--- config.mk ---
export PLATFORM = ihp-sg13g2
export DESIGN_NAME = morse_symbol_sequencer_flat
export DESIGN_NICKNAME = d
export VERILOG_FILES = /design/src/rtl/morse_pkg.sv /design/src/rtl/morse_symbol_sequencer_if.sv /design/src/rtl/morse_unit_timer.sv /design/src/rtl/morse_symbol_sequencer.sv /design/src/flat_wrapper.sv
export SDC_FILE = /design/constraint.sdc
export NUM_CORES = 1
export LEC_CHECK = 0
export BUFFER_PORTS_ARGS = -buffer_cell sg13g2_buf_2
export CAP_MARGIN = 20
export CELL_PAD_IN_SITES_DETAIL_PLACEMENT = 1
export CELL_PAD_IN_SITES_GLOBAL_PLACEMENT = 1
export CORE_UTILIZATION = 40
export CTS_BUF_LIST = sg13g2_buf_4
export DETAILED_ROUTE_END_ITERATION = 7
export PLACE_DENSITY_LB_ADDON = 0.25
export SLEW_MARGIN = 20
export SYNTH_ARGS = -nofsm -noshare
export SYNTH_HDL_FRONTEND = slang
export SYNTH_SLANG_ARGS = --single-unit
--- constraint.sdc ---
create_clock -name refclk -period 1 [get_ports refclk]
set_input_delay 0.05 -clock refclk [delete_from_list [all_inputs] [get_ports refclk]]
set_output_delay 0.05 -clock refclk [all_outputs]
set_load 0.01 [all_outputs]
--- src/rtl/morse_pkg.sv ---
// Shared types and default timing constants for the Morse symbol sequencer.
// Unit constants are in tick periods; the unit timer is 3 bits wide.
package morse_pkg;

  localparam int MAX_LEN_DEF    = 5;
  localparam int UNITS_DOT      = 1;
  localparam int UNITS_DASH     = 3;
  localparam int UNITS_GAP      = 1;
  localparam int UNITS_LGAP     = 3;
  localparam int UNITS_WGAP     = 7;

  typedef enum logic [2:0] {
    IDLE  = 3'd0,
    ALIGN = 3'd1,
    MARK  = 3'd2,
    SPACE = 3'd3,
    LGAP  = 3'd4
  } morse_state_e;

  function automatic logic [2:0] mark_units(input logic is_dash,
                                            input logic [2:0] dot_u,
                                            input logic [2:0] dash_u);
    return is_dash ? dash_u : dot_u;
  endfunction

endpackage

--- src/rtl/morse_symbol_sequencer_if.sv ---
// Character request/keying bundle between encoder, sequencer and LED/tone driver.
// Handshake: start is taken on any refclk edge where ready=1; abort/tick are single-cycle strobes.
interface morse_symbol_sequencer_if #(parameter int MAX_LEN = 5);
  import morse_pkg::*;

  logic               tick;
  logic               start;
  logic [MAX_LEN-1:0] pattern;
  logic [2:0]         length;
  logic               abort;
  logic               ready;
  logic               busy;
  logic               key_out;
  logic               done;
  morse_state_e       state;

  modport master (
    output tick, start, pattern, length, abort,
    input  ready, busy, key_out, done, state
  );

  modport slave (
    input  tick, start, pattern, length, abort,
    output ready, busy, key_out, done, state
  );
endinterface

--- src/rtl/morse_unit_timer.sv ---
// Loadable 3-bit down-counter advanced by tick; expired flags the tick that takes it 1 -> 0.
// load beats tick so a phase can reload on the very tick that ends the previous one.
module morse_unit_timer (
  input  logic       refclk,
  input  logic       rst_n,
  input  logic       tick,
  input  logic       clear,
  input  logic       load,
  input  logic [2:0] load_val,
  output logic       expired,
  output logic [2:0] count
);

  always_ff @(posedge refclk or negedge rst_n) begin
    if (!rst_n) begin
      count <= 3'd0;
    end else if (clear) begin
      count <= 3'd0;
    end else if (load) begin
      count <= load_val;
    end else if (tick && (count != 3'd0)) begin
      count <= count - 3'd1;
    end
  end

  assign expired = tick && (count == 3'd1);

endmodule

--- src/rtl/morse_symbol_sequencer.sv ---
// Plays one character's dots/dashes onto key_out, one Morse unit per tick.
// key_out and done are registered so every edge lands one refclk after its tick.
module morse_symbol_sequencer
  import morse_pkg::*;
#(
  parameter int MAX_LEN          = MAX_LEN_DEF,
  parameter int DOT_UNITS        = UNITS_DOT,
  parameter int DASH_UNITS       = UNITS_DASH,
  parameter int GAP_UNITS        = UNITS_GAP,
  parameter int LETTER_GAP_UNITS = UNITS_LGAP,
  parameter int WORD_GAP_UNITS   = UNITS_WGAP
) (
  input  logic                  refclk,
  input  logic                  rst_n,
  morse_symbol_sequencer_if.slave bus
);

  localparam int IW = $clog2(MAX_LEN + 1);

  morse_state_e       state_q, state_d;
  logic               key_q, key_d;
  logic               done_q, done_d;
  logic [MAX_LEN-1:0] pat_q, pat_d;
  logic [2:0]         len_q, len_d;
  logic [IW-1:0]      idx_q, idx_d;
  logic [IW-1:0]      idx_nx;

  logic       t_clear, t_load, t_expired;
  logic [2:0] t_val, t_count;

  morse_unit_timer u_timer (
    .refclk   (refclk),
    .rst_n    (rst_n),
    .tick     (bus.tick),
    .clear    (t_clear),
    .load     (t_load),
    .load_val (t_val),
    .expired  (t_expired),
    .count    (t_count)
  );

  always_ff @(posedge refclk or negedge rst_n) begin
    if (!rst_n) begin
      state_q <= IDLE;
      key_q   <= 1'b0;
      done_q  <= 1'b0;
      pat_q   <= '0;
      len_q   <= 3'd0;
      idx_q   <= '0;
    end else begin
      state_q <= state_d;
      key_q   <= key_d;
      done_q  <= done_d;
      pat_q   <= pat_d;
      len_q   <= len_d;
      idx_q   <= idx_d;
    end
  end

  assign idx_nx = idx_q + 1'b1;

  always_comb begin
    state_d = state_q;
    key_d   = key_q;
    done_d  = 1'b0;
    pat_d   = pat_q;
    len_d   = len_q;
    idx_d   = idx_q;
    t_clear = 1'b0;
    t_load  = 1'b0;
    t_val   = 3'd0;

    // abort outranks any tick arriving in the same cycle
    if (bus.abort && (state_q != IDLE)) begin
      state_d = IDLE;
      key_d   = 1'b0;
      t_clear = 1'b1;
    end else begin
      case (state_q)
        IDLE: begin
          if (bus.start) begin
            pat_d   = bus.pattern;
            len_d   = (bus.length > 3'(MAX_LEN)) ? 3'(MAX_LEN) : bus.length;
            idx_d   = '0;
            state_d = ALIGN;
          end
        end
        ALIGN: begin
          if (bus.tick) begin
            t_load = 1'b1;
            if (len_q != 3'd0) begin
              state_d = MARK;
              key_d   = 1'b1;
              t_val   = mark_units(pat_q[0], 3'(DOT_UNITS), 3'(DASH_UNITS));
            end else begin
              state_d = LGAP;
              t_val   = 3'(WORD_GAP_UNITS);
            end
          end
        end
        MARK: begin
          if (t_expired) begin
            key_d  = 1'b0;
            t_load = 1'b1;
            if (3'(idx_nx) < len_q) begin
              state_d = SPACE;
              t_val   = 3'(GAP_UNITS);
            end else begin
              state_d = LGAP;
              t_val   = 3'(LETTER_GAP_UNITS);
            end
          end
        end
        SPACE: begin
          if (t_expired) begin
            idx_d   = idx_nx;
            state_d = MARK;
            key_d   = 1'b1;
            t_load  = 1'b1;
            t_val   = mark_units(pat_q[idx_nx], 3'(DOT_UNITS), 3'(DASH_UNITS));
          end
        end
        LGAP: begin
          if (t_expired) begin
            state_d = IDLE;
            done_d  = 1'b1;
          end
        end
        default: begin
          state_d = IDLE;
          key_d   = 1'b0;
          t_clear = 1'b1;
        end
      endcase
    end
  end

  assign bus.ready   = (state_q == IDLE);
  assign bus.busy    = (state_q != IDLE);
  assign bus.key_out = key_q;
  assign bus.done    = done_q;
  assign bus.state   = state_q;

endmodule
--- src/flat_wrapper.sv ---
// flat-port wrapper written by rule: the top's interface ports become plain ports
module morse_symbol_sequencer_flat import morse_pkg::*;
#(
  parameter int MAX_LEN          = MAX_LEN_DEF,
  parameter int DOT_UNITS        = UNITS_DOT,
  parameter int DASH_UNITS       = UNITS_DASH,
  parameter int GAP_UNITS        = UNITS_GAP,
  parameter int LETTER_GAP_UNITS = UNITS_LGAP,
  parameter int WORD_GAP_UNITS   = UNITS_WGAP
)
  (refclk, rst_n, bus_tick, bus_start, bus_pattern, bus_length, bus_abort, bus_ready, bus_busy, bus_key_out, bus_done, bus_state);
  morse_symbol_sequencer_if #(.MAX_LEN(MAX_LEN)) bus_i ();
  input  logic refclk;
  input  logic rst_n;
  input wire logic [$bits(bus_i.tick)-1:0] bus_tick;
  input wire logic [$bits(bus_i.start)-1:0] bus_start;
  input wire logic [$bits(bus_i.pattern)-1:0] bus_pattern;
  input wire logic [$bits(bus_i.length)-1:0] bus_length;
  input wire logic [$bits(bus_i.abort)-1:0] bus_abort;
  output wire logic [$bits(bus_i.ready)-1:0] bus_ready;
  output wire logic [$bits(bus_i.busy)-1:0] bus_busy;
  output wire logic [$bits(bus_i.key_out)-1:0] bus_key_out;
  output wire logic [$bits(bus_i.done)-1:0] bus_done;
  output wire logic [$bits(bus_i.state)-1:0] bus_state;
  assign bus_i.tick = bus_tick;
  assign bus_i.start = bus_start;
  assign bus_i.pattern = bus_pattern;
  assign bus_i.length = bus_length;
  assign bus_i.abort = bus_abort;
  assign bus_ready = bus_i.ready;
  assign bus_busy = bus_i.busy;
  assign bus_key_out = bus_i.key_out;
  assign bus_done = bus_i.done;
  assign bus_state = bus_i.state;
  morse_symbol_sequencer #(.MAX_LEN(MAX_LEN), .DOT_UNITS(DOT_UNITS), .DASH_UNITS(DASH_UNITS), .GAP_UNITS(GAP_UNITS), .LETTER_GAP_UNITS(LETTER_GAP_UNITS), .WORD_GAP_UNITS(WORD_GAP_UNITS)) u_core (.refclk(refclk), .rst_n(rst_n), .bus(bus_i));
endmodule
* Yosys cells after proc, flatten, opt, wreduce, memory -nomap -nowiden
Cells that the tools add are included. W data, S select, Z words.
Operators by class: reduce and logical (&&, ||, !) cells 16, bitwise gates (word level) 1, multiplexer cells 41, $lt $le $gt $ge 3, eq/ne operators 14, add/subtract/negate cells 2
Operators by type and width (count):
- $mux W3 | 19
- $pmux W3 S5 | 1
- $mux W1 | 13
- $ne A3 B1 Y1 const B | 4
- $reduce_bool A3 Y1 | 4
- $reduce_and A5 Y1 | 2
- $pmux W3 S3 | 1
- $eq A3 B1 Y1 const B | 2
- $eq A3 B2 Y1 const B | 2
- $mux W2 | 3
- $ne A3 B2 Y1 const B | 2
- $pmux W3 S2 | 1
- $reduce_or A5 Y1 | 1
- $lt A3 B4 Y1 const B | 1
- $ne A2 B1 Y1 const B | 2
- $pmux W1 S4 | 1
- $reduce_and A4 Y1 | 1
- $reduce_or A2 Y1 | 2
- $add A3 B1 Y3 const B | 1
- $bmux W1 S3 | 1
- $eq A3 B3 Y1 const B | 1
- $gt A3 B3 Y1 const B | 1
- $logic_and A1 B1 Y1 | 3
- $logic_not A3 Y1 | 1
- 7 further kinds | 7
Word-level totals: output and inout bits 7, flip-flop bits (word level) 19

* Longest topological paths before layout
Gate-level depths: netlist (run 1).
depth in word-level cells 9, gate-level depth with buffers 6, mapped depth without buffers 5

* Modules after synthesis
Synthesis (run 1) repeated with hierarchy kept, for this count alone.
Unflattened totals: cell total of the unflattened synthesis 133, area total of the unflattened synthesis 2050.2 µm²
By module, submodules not included:
- morse_symbol_sequencer | times used 1, area an instance 1738.2 µm², cells an instance 112
- morse_unit_timer | times used 1, area an instance 312.1 µm², cells an instance 21

* Least setup slack after synthesis (run 1)
Ideal clock, no wire load.
kind register to register, from reg u_core.state_q[1], in the netlist u_core.bus.state[1], to reg u_core.u_timer.count[2], arrival time 0.870 ns, setup time 0.138 ns, clock period less this slack 1.008 ns, cell stages (with the launch flop) 7, slack -0.008 ns, cell sequence dfrbpq_1 -> buf_16 -> nor2b_2 -> a21o_1 -> a22oi_1 -> a22oi_1 -> a221oi_1
Between the ends: word-level cells in the longest chain between the ends 6, elaborated cells on any way between the ends 18, classes of those cells eq/ne: 4; mux: 8; reduce/logical: 6
Ends and longest elaborated chain:
- start, declared | line morse_symbol_sequencer.sv:20 | morse_state_e state_q, state_d;
- start signal, assigned | line morse_symbol_sequencer.sv:51 | state_q <= state_d;
- $eq A3 B2 Y1 | line morse_symbol_sequencer.sv:79 | case (state_q)
- $reduce_or A2 Y1 (no line)
- $pmux W1 S2 | line morse_symbol_sequencer.sv:79
- $mux W1 | line morse_symbol_sequencer.sv:74 | if (bus.abort && (state_q != IDLE)) begin
- $mux W3 | line morse_unit_timer.sv:19 | end else if (load) begin
- $mux W3 | line morse_unit_timer.sv:17 | end else if (clear) begin
- end signal, assigned | line morse_unit_timer.sv:20 | count <= load_val;
- end signal, assigned | line morse_unit_timer.sv:22 | count <= count - 3'd1;
- end, declared | line morse_unit_timer.sv:11 | output logic [2:0] count
Parallel ways exist; a longest one is shown, timed or not. A chain may end at the register's enable or synchronous reset.

* Worst setup path after layout (run 1)
from reg u_core.state_q[1], in the netlist u_core.bus.state[1], to reg u_core.state_q[0], in the netlist u_core.bus.state[0]
Between the ends: word-level cells in the longest chain between the ends 4, elaborated cells on any way between the ends 15, classes of those cells eq/ne: 9; mux: 2; reduce/logical: 4
Ends and longest elaborated chain (line):
- $reduce_bool A3 Y1 | morse_symbol_sequencer.sv:74
- $logic_and A1 B1 Y1 | morse_symbol_sequencer.sv:74
- $ne A3 B1 Y1 (no line) / $ne A3 B2 Y1 (equally long branches)
- $reduce_and A5 Y1 (no line)
Parallel ways exist; a longest one is shown, timed or not.

==> run summary, run 1 <==
Clock Pin Slew Worst Setup and Hold Paths: 0.04 ns
number of DRC violations after detailed routing: 0
Worst Setup End Kind: flop
Total Wirelength: 5.75 mm
most common cell after layout, fill and taps aside: sg13g2_buf_1
number of buffers and inverters on the critical path: 1
largest net degree at the start of global routing: 9
largest incremental delay on the critical path: 0.21 ns
launch instance of the worst min-delay path: bus_length[1]
cells traversed along the worst timing path: nor2b_2, a21o_1, a22oi_1, buf_2, nand3b_1, o21ai_1
# clock sinks: 19
initial core utilization: 0.412
post-synthesis cell area: 2390 sq um
number of H-tree levels: 2
final RePlAce weighted congestion: 0.493
critical path launch point: u_core.bus.state[1]
violations in the final reports: negative setup slack
number of routed nets with antenna violations: 0
number of standard cells in the layout, taps in and fillers out: 233
number of nets in the synthesized netlist: 173
worst endpoint required time: 1.06 ns
Slew headroom: 0.898
first-pass GRT wire length: 9.21 mm
ratio of final minimum period to clock period: 1.04
final critical path time including I/O delays and setup: 1.04 ns
Worst Clk Skew: 0.00542 ns
I/O Buffers: 19
vias: 1405
post-DP HPWL: 4.59 mm
Fin Setup TNS: -0.0663 ns
Startpoint Class: flop
slowest cell on the critical path: sg13g2_dfrbpq_2
clock root buffer: sg13g2_buf_4
count of TritonRoute iterations in the first routing pass: 4
via count of the first global-routing pass: 1484
highest-count cells in the layout ignoring fill and taps: sg13g2_buf_1 (43), sg13g2_buf_2 (31), sg13g2_o21ai_1 (20)
TritonCTS clock tree: built
Worst-Skew Late Latency: 0.19 ns
count of standard-cell rows: 20
Crit path max-delay family: compound AO/OA/AOI/OAI gates
Num CTS Buffers: 5
gr usage total: 0.0666
syn_area_per_cell: 14.9 sq um
number of cells after detailed placement: 214
Total Die Area: 12600 sq um
worst hold path class: input pin to flop
initial antenna violation count: 0
vias per cell: 6.03
average routed wire per standard cell: 24.7 microns
actual transition at the worst max-transition pin: 0.256 ns
unrepaired setup endpoints after global routing: yes
VDD IR-drop max: 7310 uV
Slew Limit Fails: 0
Mapped Cells: 160
synth-to-layout area growth: 27.3%
Clock Tree Buf Depth: 2
maximum achievable frequency: 962 MHz
Finish-stage setup viols: 4
Syn. warnings: 1
Iter 0 DRT Violations: 58
power per standard cell area: 1310 nW/um^2
distinct cell type count of the synthesized netlist: 31
Std-Cell Core Area: 5810 sq um
data arrival at the endpoint of the critical path: 1.10 ns
max-fanout violation count: 0
proportion of layout cells with a drive suffix above 1: 0.283
Seq/Total Area, Yosys: 0.389
residual overflow from global routing: 0
number of top-level pins: 20
final hold violation count: 0
post-route setup slack: -0.0392 ns
Max Cap Viol: 0
critical path class: flop to flop
Antenna Diode Count: 0
layout net count: 247
die width: 112 microns
maximum fanout encountered on the critical timing path: 6
run status: finished, violations left
die height: 112 microns
Well Taps: 0
Lkg Pwr: 0.162 uW
flops & latches, synth: 19
RR Startpoint: u_core.bus.state[1]
-- cells in the mapped netlist --
cell,count,area share
sg13g2_a21o_1,4,0.021
sg13g2_or4_1,1,0.0061
sg13g2_nand2_1,15,0.046
sg13g2_nor3_1,5,0.019
sg13g2_nor4_1,2,0.0091
sg13g2_buf_16,1,0.019
sg13g2_nor2b_1,3,0.011
sg13g2_a221oi_1,4,0.024
sg13g2_buf_1,2,0.0061
sg13g2_and2_1,4,0.015
sg13g2_nor2b_2,2,0.011
sg13g2_inv_1,5,0.011
sg13g2_mux2_1,9,0.068
sg13g2_o21ai_1,20,0.076
sg13g2_nand3b_1,3,0.016
sg13g2_nand2b_1,10,0.038
sg13g2_or2_1,6,0.023
sg13g2_a22oi_1,4,0.018
sg13g2_nand4_1,1,0.0046
sg13g2_nor2_2,1,0.0046
sg13g2_buf_2,3,0.011
sg13g2_dfrbpq_1,19,0.39
sg13g2_xnor2_1,2,0.012
sg13g2_nand3_1,2,0.0076
sg13g2_a21oi_1,13,0.049
sg13g2_buf_8,2,0.020
sg13g2_buf_4,2,0.012
sg13g2_or3_1,1,0.0053
sg13g2_nor2_1,12,0.036
sg13g2_or2_2,1,0.0046
sg13g2_and3_1,1,0.0053
-- kinds of logic (layout without fill, tap and decap cells) --
group | count (synthesis) | after routing | synth area share
buffers and inverters | 15 | 88 | 0.0797
XOR/XNOR | 2 | 2 | 0.0121
multiplexers | 9 | 9 | 0.0683
AO/OA/AOI/OAI | 45 | 45 | 0.189
flip-flops | 19 | 19 | 0.389
AND/OR/NAND/NOR | 70 | 70 | 0.262
-- power breakdown --
part,switching [uW],internal [uW],total (uW)
registers,157,1450,1610
logic,1020,996,2020
clock network,177,187,364
total,1360,2640,3990
-- metal layers --
| metal | up-vias | track usage | routed length [microns] |
|---|---|---|---|
| Metal5 | - | 0 | 0 |
| Metal4 | 0 | 0.00308 | 189 |
| Metal3 | 30 | 0.0951 | 2390 |
| Metal2 | 650 | 0.180 | 3170 |
| Metal1 | 725 | - | - |
-- final cells by class --
type | instances | area (sq um)
Fill cell | 443 | 2760
Multi-Input combinational cell | 126 | 1320
Sequential cell | 19 | 949
Timing Repair Buffer | 77 | 664
Clock buffer | 5 | 72.6
Inverter | 5 | 29.0
Clock inverter | 1 | 5.44
-- final timing paths --
path	endpoint	slack, ns	depth (start not counted)
worst min register to register	u_core.pat_q[3]	0.32	1
worst max-delay path	u_core.bus.state[0]	-0.04	6
min in group asynchronous	u_core.u_timer.count[0]	0.06	1
worst min-delay path	u_core.len_q[1]	0.05	3
worst max register to register	u_core.bus.state[0]	-0.04	6
max in group asynchronous	u_core.bus.state[1]	0.61	2
-- sequential cells by signal, indices dropped and copies added (netlist names) --
name / count
u_core.idx_q: 3
u_core.bus.state: 3
u_core.u_timer.count: 3
u_core.bus.done: 1
u_core.bus.key_out: 1
u_core.len_q: 3
u_core.pat_q: 5
-- worst register-to-register path, stage delays in order (launching register included) --
cell             delay, ns
sg13g2_dfrbpq_2       0.21
sg13g2_nor2b_2        0.10
sg13g2_a21o_1         0.11
sg13g2_a22oi_1        0.16
sg13g2_buf_2          0.15
sg13g2_nand3b_1       0.09
sg13g2_o21ai_1        0.10
-- what timing repair did --
item	in CTS	in global routing
resized for setup	15	20
hold buffers	0	0
pin swaps	7	13
setup buffers	5	9
setup endpoints to repair	16	18
-- metrics by stage --
| step | util | power (uW) | hold WS, ns | setup WS (ns) | instance area, sq um |
|---|---|---|---|---|---|
| after floorplan | - | 2750 | 0.147 | 0.00503 | 2390 |
| after global placement | 0.471 | 3260 | 0.235 | -0.0169 | 2740 |
| after detailed placement | 0.471 | 3360 | 0.240 | -0.0757 | 2740 |
| after CTS | 0.499 | 3830 | 0.0389 | -0.0176 | 2900 |
| after global routing | 0.524 | 4270 | 0.0373 | -0.0879 | 3040 |
| final | 0.524 | 3990 | 0.0461 | -0.0392 | 3040 |
No activity file was read; power rests on OpenSTA's default activity.
==> run 2: changes to the inputs <==
Settings changed: RECOVER_POWER from default to 100.
==> run 2 against run 1 <==
Against the previous run: the run still ends with negative setup slack unresolved; critical path depth did not move; sequential share of layout area rose by 0.056 points; combinational power is essentially flat.
==> run summary, run 2 (synthesis gave the netlist of run 1 again) <==
unrepaired setup endpoints after global routing: yes (unchanged)
launch instance of the worst min-delay path: bus_length[1] (unchanged)
number of DRC violations after detailed routing: 0 (unchanged)
TritonCTS clock tree: built (unchanged)
Total Die Area: 12600 sq um (unchanged)
final critical path time including I/O delays and setup: 1.04 ns (about the same)
vias per cell: 6.02 (was 6.03)
worst endpoint required time: 1.06 ns (about the same)
clock root buffer: sg13g2_buf_4 (unchanged)
Slew Limit Fails: 0 (unchanged)
Clock Tree Buf Depth: 2 (unchanged)
Num CTS Buffers: 5 (unchanged)
die height: 112 microns (unchanged)
Total Wirelength: 5.75 mm (about the same)
highest-count cells in the layout ignoring fill and taps: sg13g2_buf_1 (46), sg13g2_buf_2 (28), sg13g2_o21ai_1 (20) (was sg13g2_buf_1 (43), sg13g2_buf_2 (31), sg13g2_o21ai_1 (20))
final hold violation count: 0 (unchanged)
violations in the final reports: negative setup slack (unchanged)
critical path launch point: u_core.bus.state[1] (unchanged)
portion of total power attributed to the clock network: 0.091 (about the same)
Worst Clk Skew: 0.00550 ns (was 0.00542 ns)
Largest register FFs: 5 (unchanged)
vias: 1402 (was 1405)
largest net degree at the start of global routing: 9 (unchanged)
Worst Setup End Kind: flop (unchanged)
Antenna Diode Count: 0 (unchanged)
maximum fanout encountered on the critical timing path: 6 (unchanged)
synth-to-layout area growth: 27.1% (was 27.3%)
Gate power share: 0.505 (was 0.506)
VDD IR-drop max: 7330 uV (was 7310 uV)
residual overflow from global routing: 0 (unchanged)
RR Startpoint: u_core.bus.state[1] (unchanged)
gr usage total: 0.0666 (unchanged)
post-DP HPWL: 4.59 mm (unchanged)
Switching Fraction: 0.340 (about the same)
Finish-stage setup viols: 4 (unchanged)
Final Core Density: 0.523 (was 0.524)
die width: 112 microns (unchanged)
average routed wire per standard cell: 24.7 microns (about the same)
FILL cells: 444 (was 443)
initial antenna violation count: 0 (unchanged)
number of routed nets with antenna violations: 0 (unchanged)
Lkg Pwr: 0.162 uW (about the same)
most common cell after layout, fill and taps aside: sg13g2_buf_1 (unchanged)
layout net count: 247 (unchanged)
post-route setup slack: -0.0391 ns (was -0.0392 ns)
Internal Dissipation: 2630 uW (was 2640 uW)
actual transition at the worst max-transition pin: 0.257 ns (was 0.256 ns)
data arrival at the endpoint of the critical path: 1.10 ns (about the same)
sequential cell fraction of total power: 0.404 (was 0.403)
maximum achievable frequency: 962 MHz (about the same)
Std-Cell Core Area: 5810 sq um (unchanged)
initial core utilization: 0.412 (unchanged)
run status: finished, violations left (unchanged)
critical path class: flop to flop (unchanged)
number of top-level pins: 20 (unchanged)
worst hold path class: input pin to flop (unchanged)
Startpoint Class: flop (unchanged)
Well Taps: 0 (unchanged)
proportion of layout cells with a drive suffix above 1: 0.270 (was 0.283)
final RePlAce weighted congestion: 0.493 (unchanged)
fin area: 3040 sq um (about the same)
count of standard-cell rows: 20 (unchanged)
count of TritonRoute iterations in the first routing pass: 4 (unchanged)
Iter 0 DRT Violations: 50 (was 58)
Worst-Skew Late Latency: 0.19 ns (about the same)
count of hold buffers inserted by post-cts repair: 0 (unchanged)
max-fanout violation count: 0 (unchanged)
Slew headroom: 0.898 (about the same)
I/O Buffers: 19 (unchanged)
first-pass GRT wire length: 9.21 mm (unchanged)
via count of the first global-routing pass: 1484 (unchanged)
power per standard cell area: 1310 nW/um^2 (about the same)
# clock sinks: 19 (unchanged)
switching pwr: 1360 uW (about the same)
ratio of final minimum period to clock period: 1.04 (about the same)
number of H-tree levels: 2 (unchanged)
Max Cap Viol: 0 (unchanged)
largest reg by FF count: u_core.pat_q (unchanged)
Clock Pin Slew Worst Setup and Hold Paths: 0.04 ns (about the same)
Area after DPL: 2740 sq um (unchanged)
[run 2: per-stage QoR]
step           worst slack, ns  hold slack [ns]  power [uW]  instances  TNS (ns)
2_1_floorplan          0.00503            0.147        2750        160         0
4_1_cts                -0.0176           0.0389        3830        224   -0.0450
5_1_grt                -0.0879           0.0373        4260        233    -0.809
3_5_place_dp           -0.0757            0.240        3360        214    -0.322
3_3_place_gp           -0.0169            0.235        3260        214   -0.0322
6_report               -0.0391           0.0459        3990        233   -0.0652
[run 2: worst max-delay path, cell delays in order, from the launching register on]
cell and delay, ns:
sg13g2_dfrbpq_2 0.21, sg13g2_nor2b_2 0.10, sg13g2_a21o_1 0.11, sg13g2_a22oi_1 0.16
sg13g2_buf_2 0.15, sg13g2_nand3b_1 0.09, sg13g2_o21ai_1 0.10
[run 2: path summary, 6_finish.rpt]
path,endpoint,slack (ns),cells after the start
min in group asynchronous,u_core.u_timer.count[0],0.10,1
min,u_core.len_q[1],0.05,3
max,u_core.bus.state[0],-0.04,6
min reg2reg,u_core.pat_q[3],0.32,1
max reg2reg,u_core.bus.state[0],-0.04,6
max in group asynchronous,u_core.bus.state[1],0.56,2
[run 2: power groups by stage]
stage	clock network (uW)	registers [uW]	logic, uW
after floorplan	0	1590	1160
after global placement	0	1580	1680
after detailed placement	0	1600	1760
after CTS	373	1610	1850
after global routing	408	1640	2210
final	364	1610	2020
[run 2: per-layer routing]
metal | share of wire | routed length [microns] | track usage
Metal5 | 0 | 0 | 0
Metal4 | 0.033 | 187 | 0.00308
Metal3 | 0.41 | 2380 | 0.0951
Metal2 | 0.55 | 3180 | 0.180
[run 2: what timing repair did]
| item | 4_1_cts | 5_1_grt |
|---|---|---|
| endpoints found under the setup margin | 16 | 18 |
| setup buffers | 5 | 9 |
| pin swaps | 7 | 13 |
| resized for setup | 15 | 20 |
[run 2: final cells by class]
type,count,area [sq um],share of cell area
clock inverter,1,5.44,0.00179
inverter,5,29.0,0.00955
clock buffer,5,72.6,0.0239
timing repair buffer,77,659,0.217
sequential,19,949,0.312
multi-input combinational,126,1320,0.436
==> run 3: changes to the inputs <==
Settings changed: BUFFER_PORTS_ARGS -buffer_cell sg13g2_buf_2 to default, DONT_BUFFER_PORTS from default to 1, PLACE_DENSITY_LB_ADDON 0.25 to 0.1.
==> run 3 against run 2 <==
Against the previous run: the run still ends with negative setup slack unresolved; critical path depth fell by 1; cell area is 6.0% higher; critical path type unchanged; global-route usage grew 0.92 points; cell count rose by 3.9%; register-to-register slack got worse by 0.04 ns; largest cell class unchanged; hold slack got worse by 0.041 ns; sequential power about the same; sequential share of layout area shrank 1.9 points; worst setup slack got worse by 0.044 ns.
==> run summary, run 3 (synthesis gave the netlist of run 1 again) <==
launch instance of the worst min-delay path: bus_abort (was bus_length[1])
violations in the final reports: negative setup slack (unchanged)
count of standard-cell rows: 20 (unchanged)
maximum achievable frequency: 923 MHz (was 962 MHz)
gr usage total: 0.0758 (was 0.0666)
vias: 1455 (was 1402)
Well Taps: 0 (unchanged)
Hold Worst Slack: 0.00470 ns (was 0.0459 ns)
I/O Buffers: 0 (was 19)
Worst Clk Skew: 0.0101 ns (was 0.00550 ns)
slowest cell on the critical path: sg13g2_dfrbpq_2 (unchanged)
count of TritonRoute iterations in the first routing pass: 4 (unchanged)
largest net degree at the start of global routing: 20 (was 9)
number of top-level pins: 20 (unchanged)
actual transition at the worst max-transition pin: 0.203 ns (was 0.257 ns)
worst endpoint required time: 1.05 ns (was 1.06 ns)
data arrival at the endpoint of the critical path: 1.13 ns (was 1.10 ns)
Worst-Skew Late Latency: 0.20 ns (was 0.19 ns)
multi-input combinational cell area: 1350 sq um (was 1320 sq um)
Total Die Area: 12600 sq um (unchanged)
TritonCTS clock tree: built (unchanged)
Slew Limit Fails: 0 (unchanged)
vias per cell: 6.01 (was 6.02)
number of routed nets with antenna violations: 0 (unchanged)
initial core utilization: 0.412 (unchanged)
Total Wirelength: 6.62 mm (was 5.75 mm)
Iter 0 DRT Violations: 73 (was 50)
Antenna Diode Count: 0 (unchanged)
setup slack of the worst register-to-register path: -0.08 ns (was -0.04 ns)
unrepaired setup endpoints after global routing: yes (unchanged)
Worst Setup End Kind: flop (unchanged)
power per standard cell area: 1300 nW/um^2 (was 1310 nW/um^2)
Num CTS Buffers: 5 (unchanged)
final RePlAce weighted congestion: 0.501 (was 0.493)
residual overflow from global routing: 0 (unchanged)
FILL cells: 413 (was 444)
run status: finished, violations left (unchanged)
Slew headroom: 0.919 (was 0.898)
cells traversed along the worst timing path: nor2b_2, buf_2, nand3_1, or4_1, a221oi_1 (was nor2b_2, a21o_1, a22oi_1, buf_2, nand3b_1, o21ai_1)
# clock sinks: 19 (unchanged)
Sequential Area: 945 sq um (was 949 sq um)
post-DP HPWL: 4.36 mm (was 4.59 mm)
number of DRC violations after detailed routing: 0 (unchanged)
Std-Cell Core Area: 5810 sq um (unchanged)
most common cell after layout, fill and taps aside: sg13g2_buf_1 (unchanged)
critical path class: flop to flop (unchanged)
die width: 112 microns (unchanged)
end point of the most critical hold path: u_core.bus.state[2] (was u_core.len_q[1])
die height: 112 microns (unchanged)
via count of the first global-routing pass: 1545 (was 1484)
final critical path time including I/O delays and setup: 1.08 ns (was 1.04 ns)
highest-count cells in the layout ignoring fill and taps: sg13g2_buf_1 (55), sg13g2_o21ai_1 (20), sg13g2_nand2_1 (13) (was sg13g2_buf_1 (46), sg13g2_buf_2 (28), sg13g2_o21ai_1 (20))
max-fanout violation count: 0 (unchanged)
sum of internal, switching and leakage power: 4200 uW (was 3990 uW)
average routed wire per standard cell: 27.3 microns (was 24.7 microns)
Hold Crit Depth: 3 (unchanged)
clock root buffer: sg13g2_buf_4 (unchanged)
number of H-tree levels: 2 (unchanged)
Clock Pin Slew Worst Setup and Hold Paths: 0.05 ns (was 0.04 ns)
post-route setup slack: -0.0831 ns (was -0.0391 ns)
Clock Tree Buf Depth: 2 (unchanged)
Finish-stage setup viols: 12 (was 4)
reg-to-reg critical path endpoint: u_core.u_timer.count[1] (was u_core.bus.state[0])
synth-to-layout area growth: 34.7% (was 27.1%)
Lkg Pwr: 0.157 uW (was 0.162 uW)
ratio of final minimum period to clock period: 1.08 (was 1.04)
Startpoint Class: flop (unchanged)
RR Startpoint: u_core.bus.state[1] (unchanged)
largest reg by FF count: u_core.pat_q (unchanged)
final hold violation count: 0 (unchanged)
proportion of layout cells with a drive suffix above 1: 0.207 (was 0.270)
VDD IR-drop max: 13000 uV (was 7330 uV)
largest incremental delay on the critical path: 0.23 ns (was 0.21 ns)
Max Cap Viol: 0 (unchanged)
initial antenna violation count: 0 (unchanged)
R2R depth: 5 (was 6)
worst hold path class: input pin to flop (unchanged)
layout net count: 254 (was 247)
maximum fanout encountered on the critical timing path: 5 (was 6)
Largest register FFs: 5 (unchanged)
first-pass GRT wire length: 10.3 mm (was 9.21 mm)
-- run 3: changes by cell type in the layout (fill, tap and decap cells not counted), moves of 2 or more --
cell and change:
sg13g2_buf_1 +9, sg13g2_buf_2 -16, sg13g2_dfrbpq_1 +2, sg13g2_dfrbpq_2 -2, sg13g2_dlygate4sd3_1 +12, sg13g2_inv_1 +2, sg13g2_nand2_1 +2, sg13g2_nand2_2 -2
-- run 3: metrics by stage --
step	cells	setup slack, ns	instance area (sq um)	utilization	TNS (ns)
finish	242	-0.0831	3220	0.555	-0.378
global route	242	-0.135	3220	0.555	-1.95
CTS	228	-0.0498	3040	0.524	-0.296
detailed placement	194	-0.120	2570	0.443	-0.769
global placement	194	-0.102	2570	0.443	-0.346
floorplan	160	0.00503	2390	-	0
-- run 3: final cells by class --
| cell class | count | share of cell area |
|---|---|---|
| multi-input cells | 126 | 0.418 |
| repair buffers | 84 | 0.252 |
| flip-flops and latches | 19 | 0.293 |
| inverters | 5 | 0.00901 |
| clock inverters | 3 | 0.00507 |
| clock buffers | 5 | 0.0225 |
-- run 3: per-layer routing --
layer	global-route usage	share of wire	up-vias	routed length, microns
Metal1	-	-	738	-
Metal3	0.115	0.42	43	2780
Metal4	0.0100	0.054	0	358
Metal5	0	0	-	0
Metal2	0.188	0.53	674	3480
-- run 3: how the worst max path moves through the flow --
| stage | depth (start not counted) | slack (ns) | startpoint | end |
|---|---|---|---|---|
| after global placement | 5 | -0.10 | u_core.bus.state[0] | u_core.idx_q[2] |
| after global routing | 5 | -0.13 | u_core.bus.state[1] | u_core.u_timer.count[1] |
| final | 5 | -0.08 | u_core.bus.state[1] | u_core.u_timer.count[1] |
| after detailed placement | 5 | -0.12 | u_core.bus.state[0] | u_core.idx_q[2] |
| after CTS | 5 | -0.05 | u_core.bus.state[1] | u_core.idx_q[2] |
| after floorplan | 6 | 0.005 | u_core.bus.state[0] | u_core.idx_q[1] |
-- run 3: critical path: cells and delay by family (launching register included) --
family          cells  cell delay, ns
compound gates      1            0.14
simple gates        3            0.47
flops               1            0.23
buf+inv             1            0.10
-- run 3: what timing repair did --
action	CTS	global route
setup buffers	14	11
pin swaps	11	10
endpoints found under the hold margin	30	0
gates resized for setup	20	17
endpoints found under the setup margin	17	27
hold buffers	12	0
-- run 3: report_power, final --
group	switching [uW]	internal, uW	total [uW]
combinational	1070	1090	2170
clock	205	193	398
sequential	189	1450	1640
total	1470	2740	4200
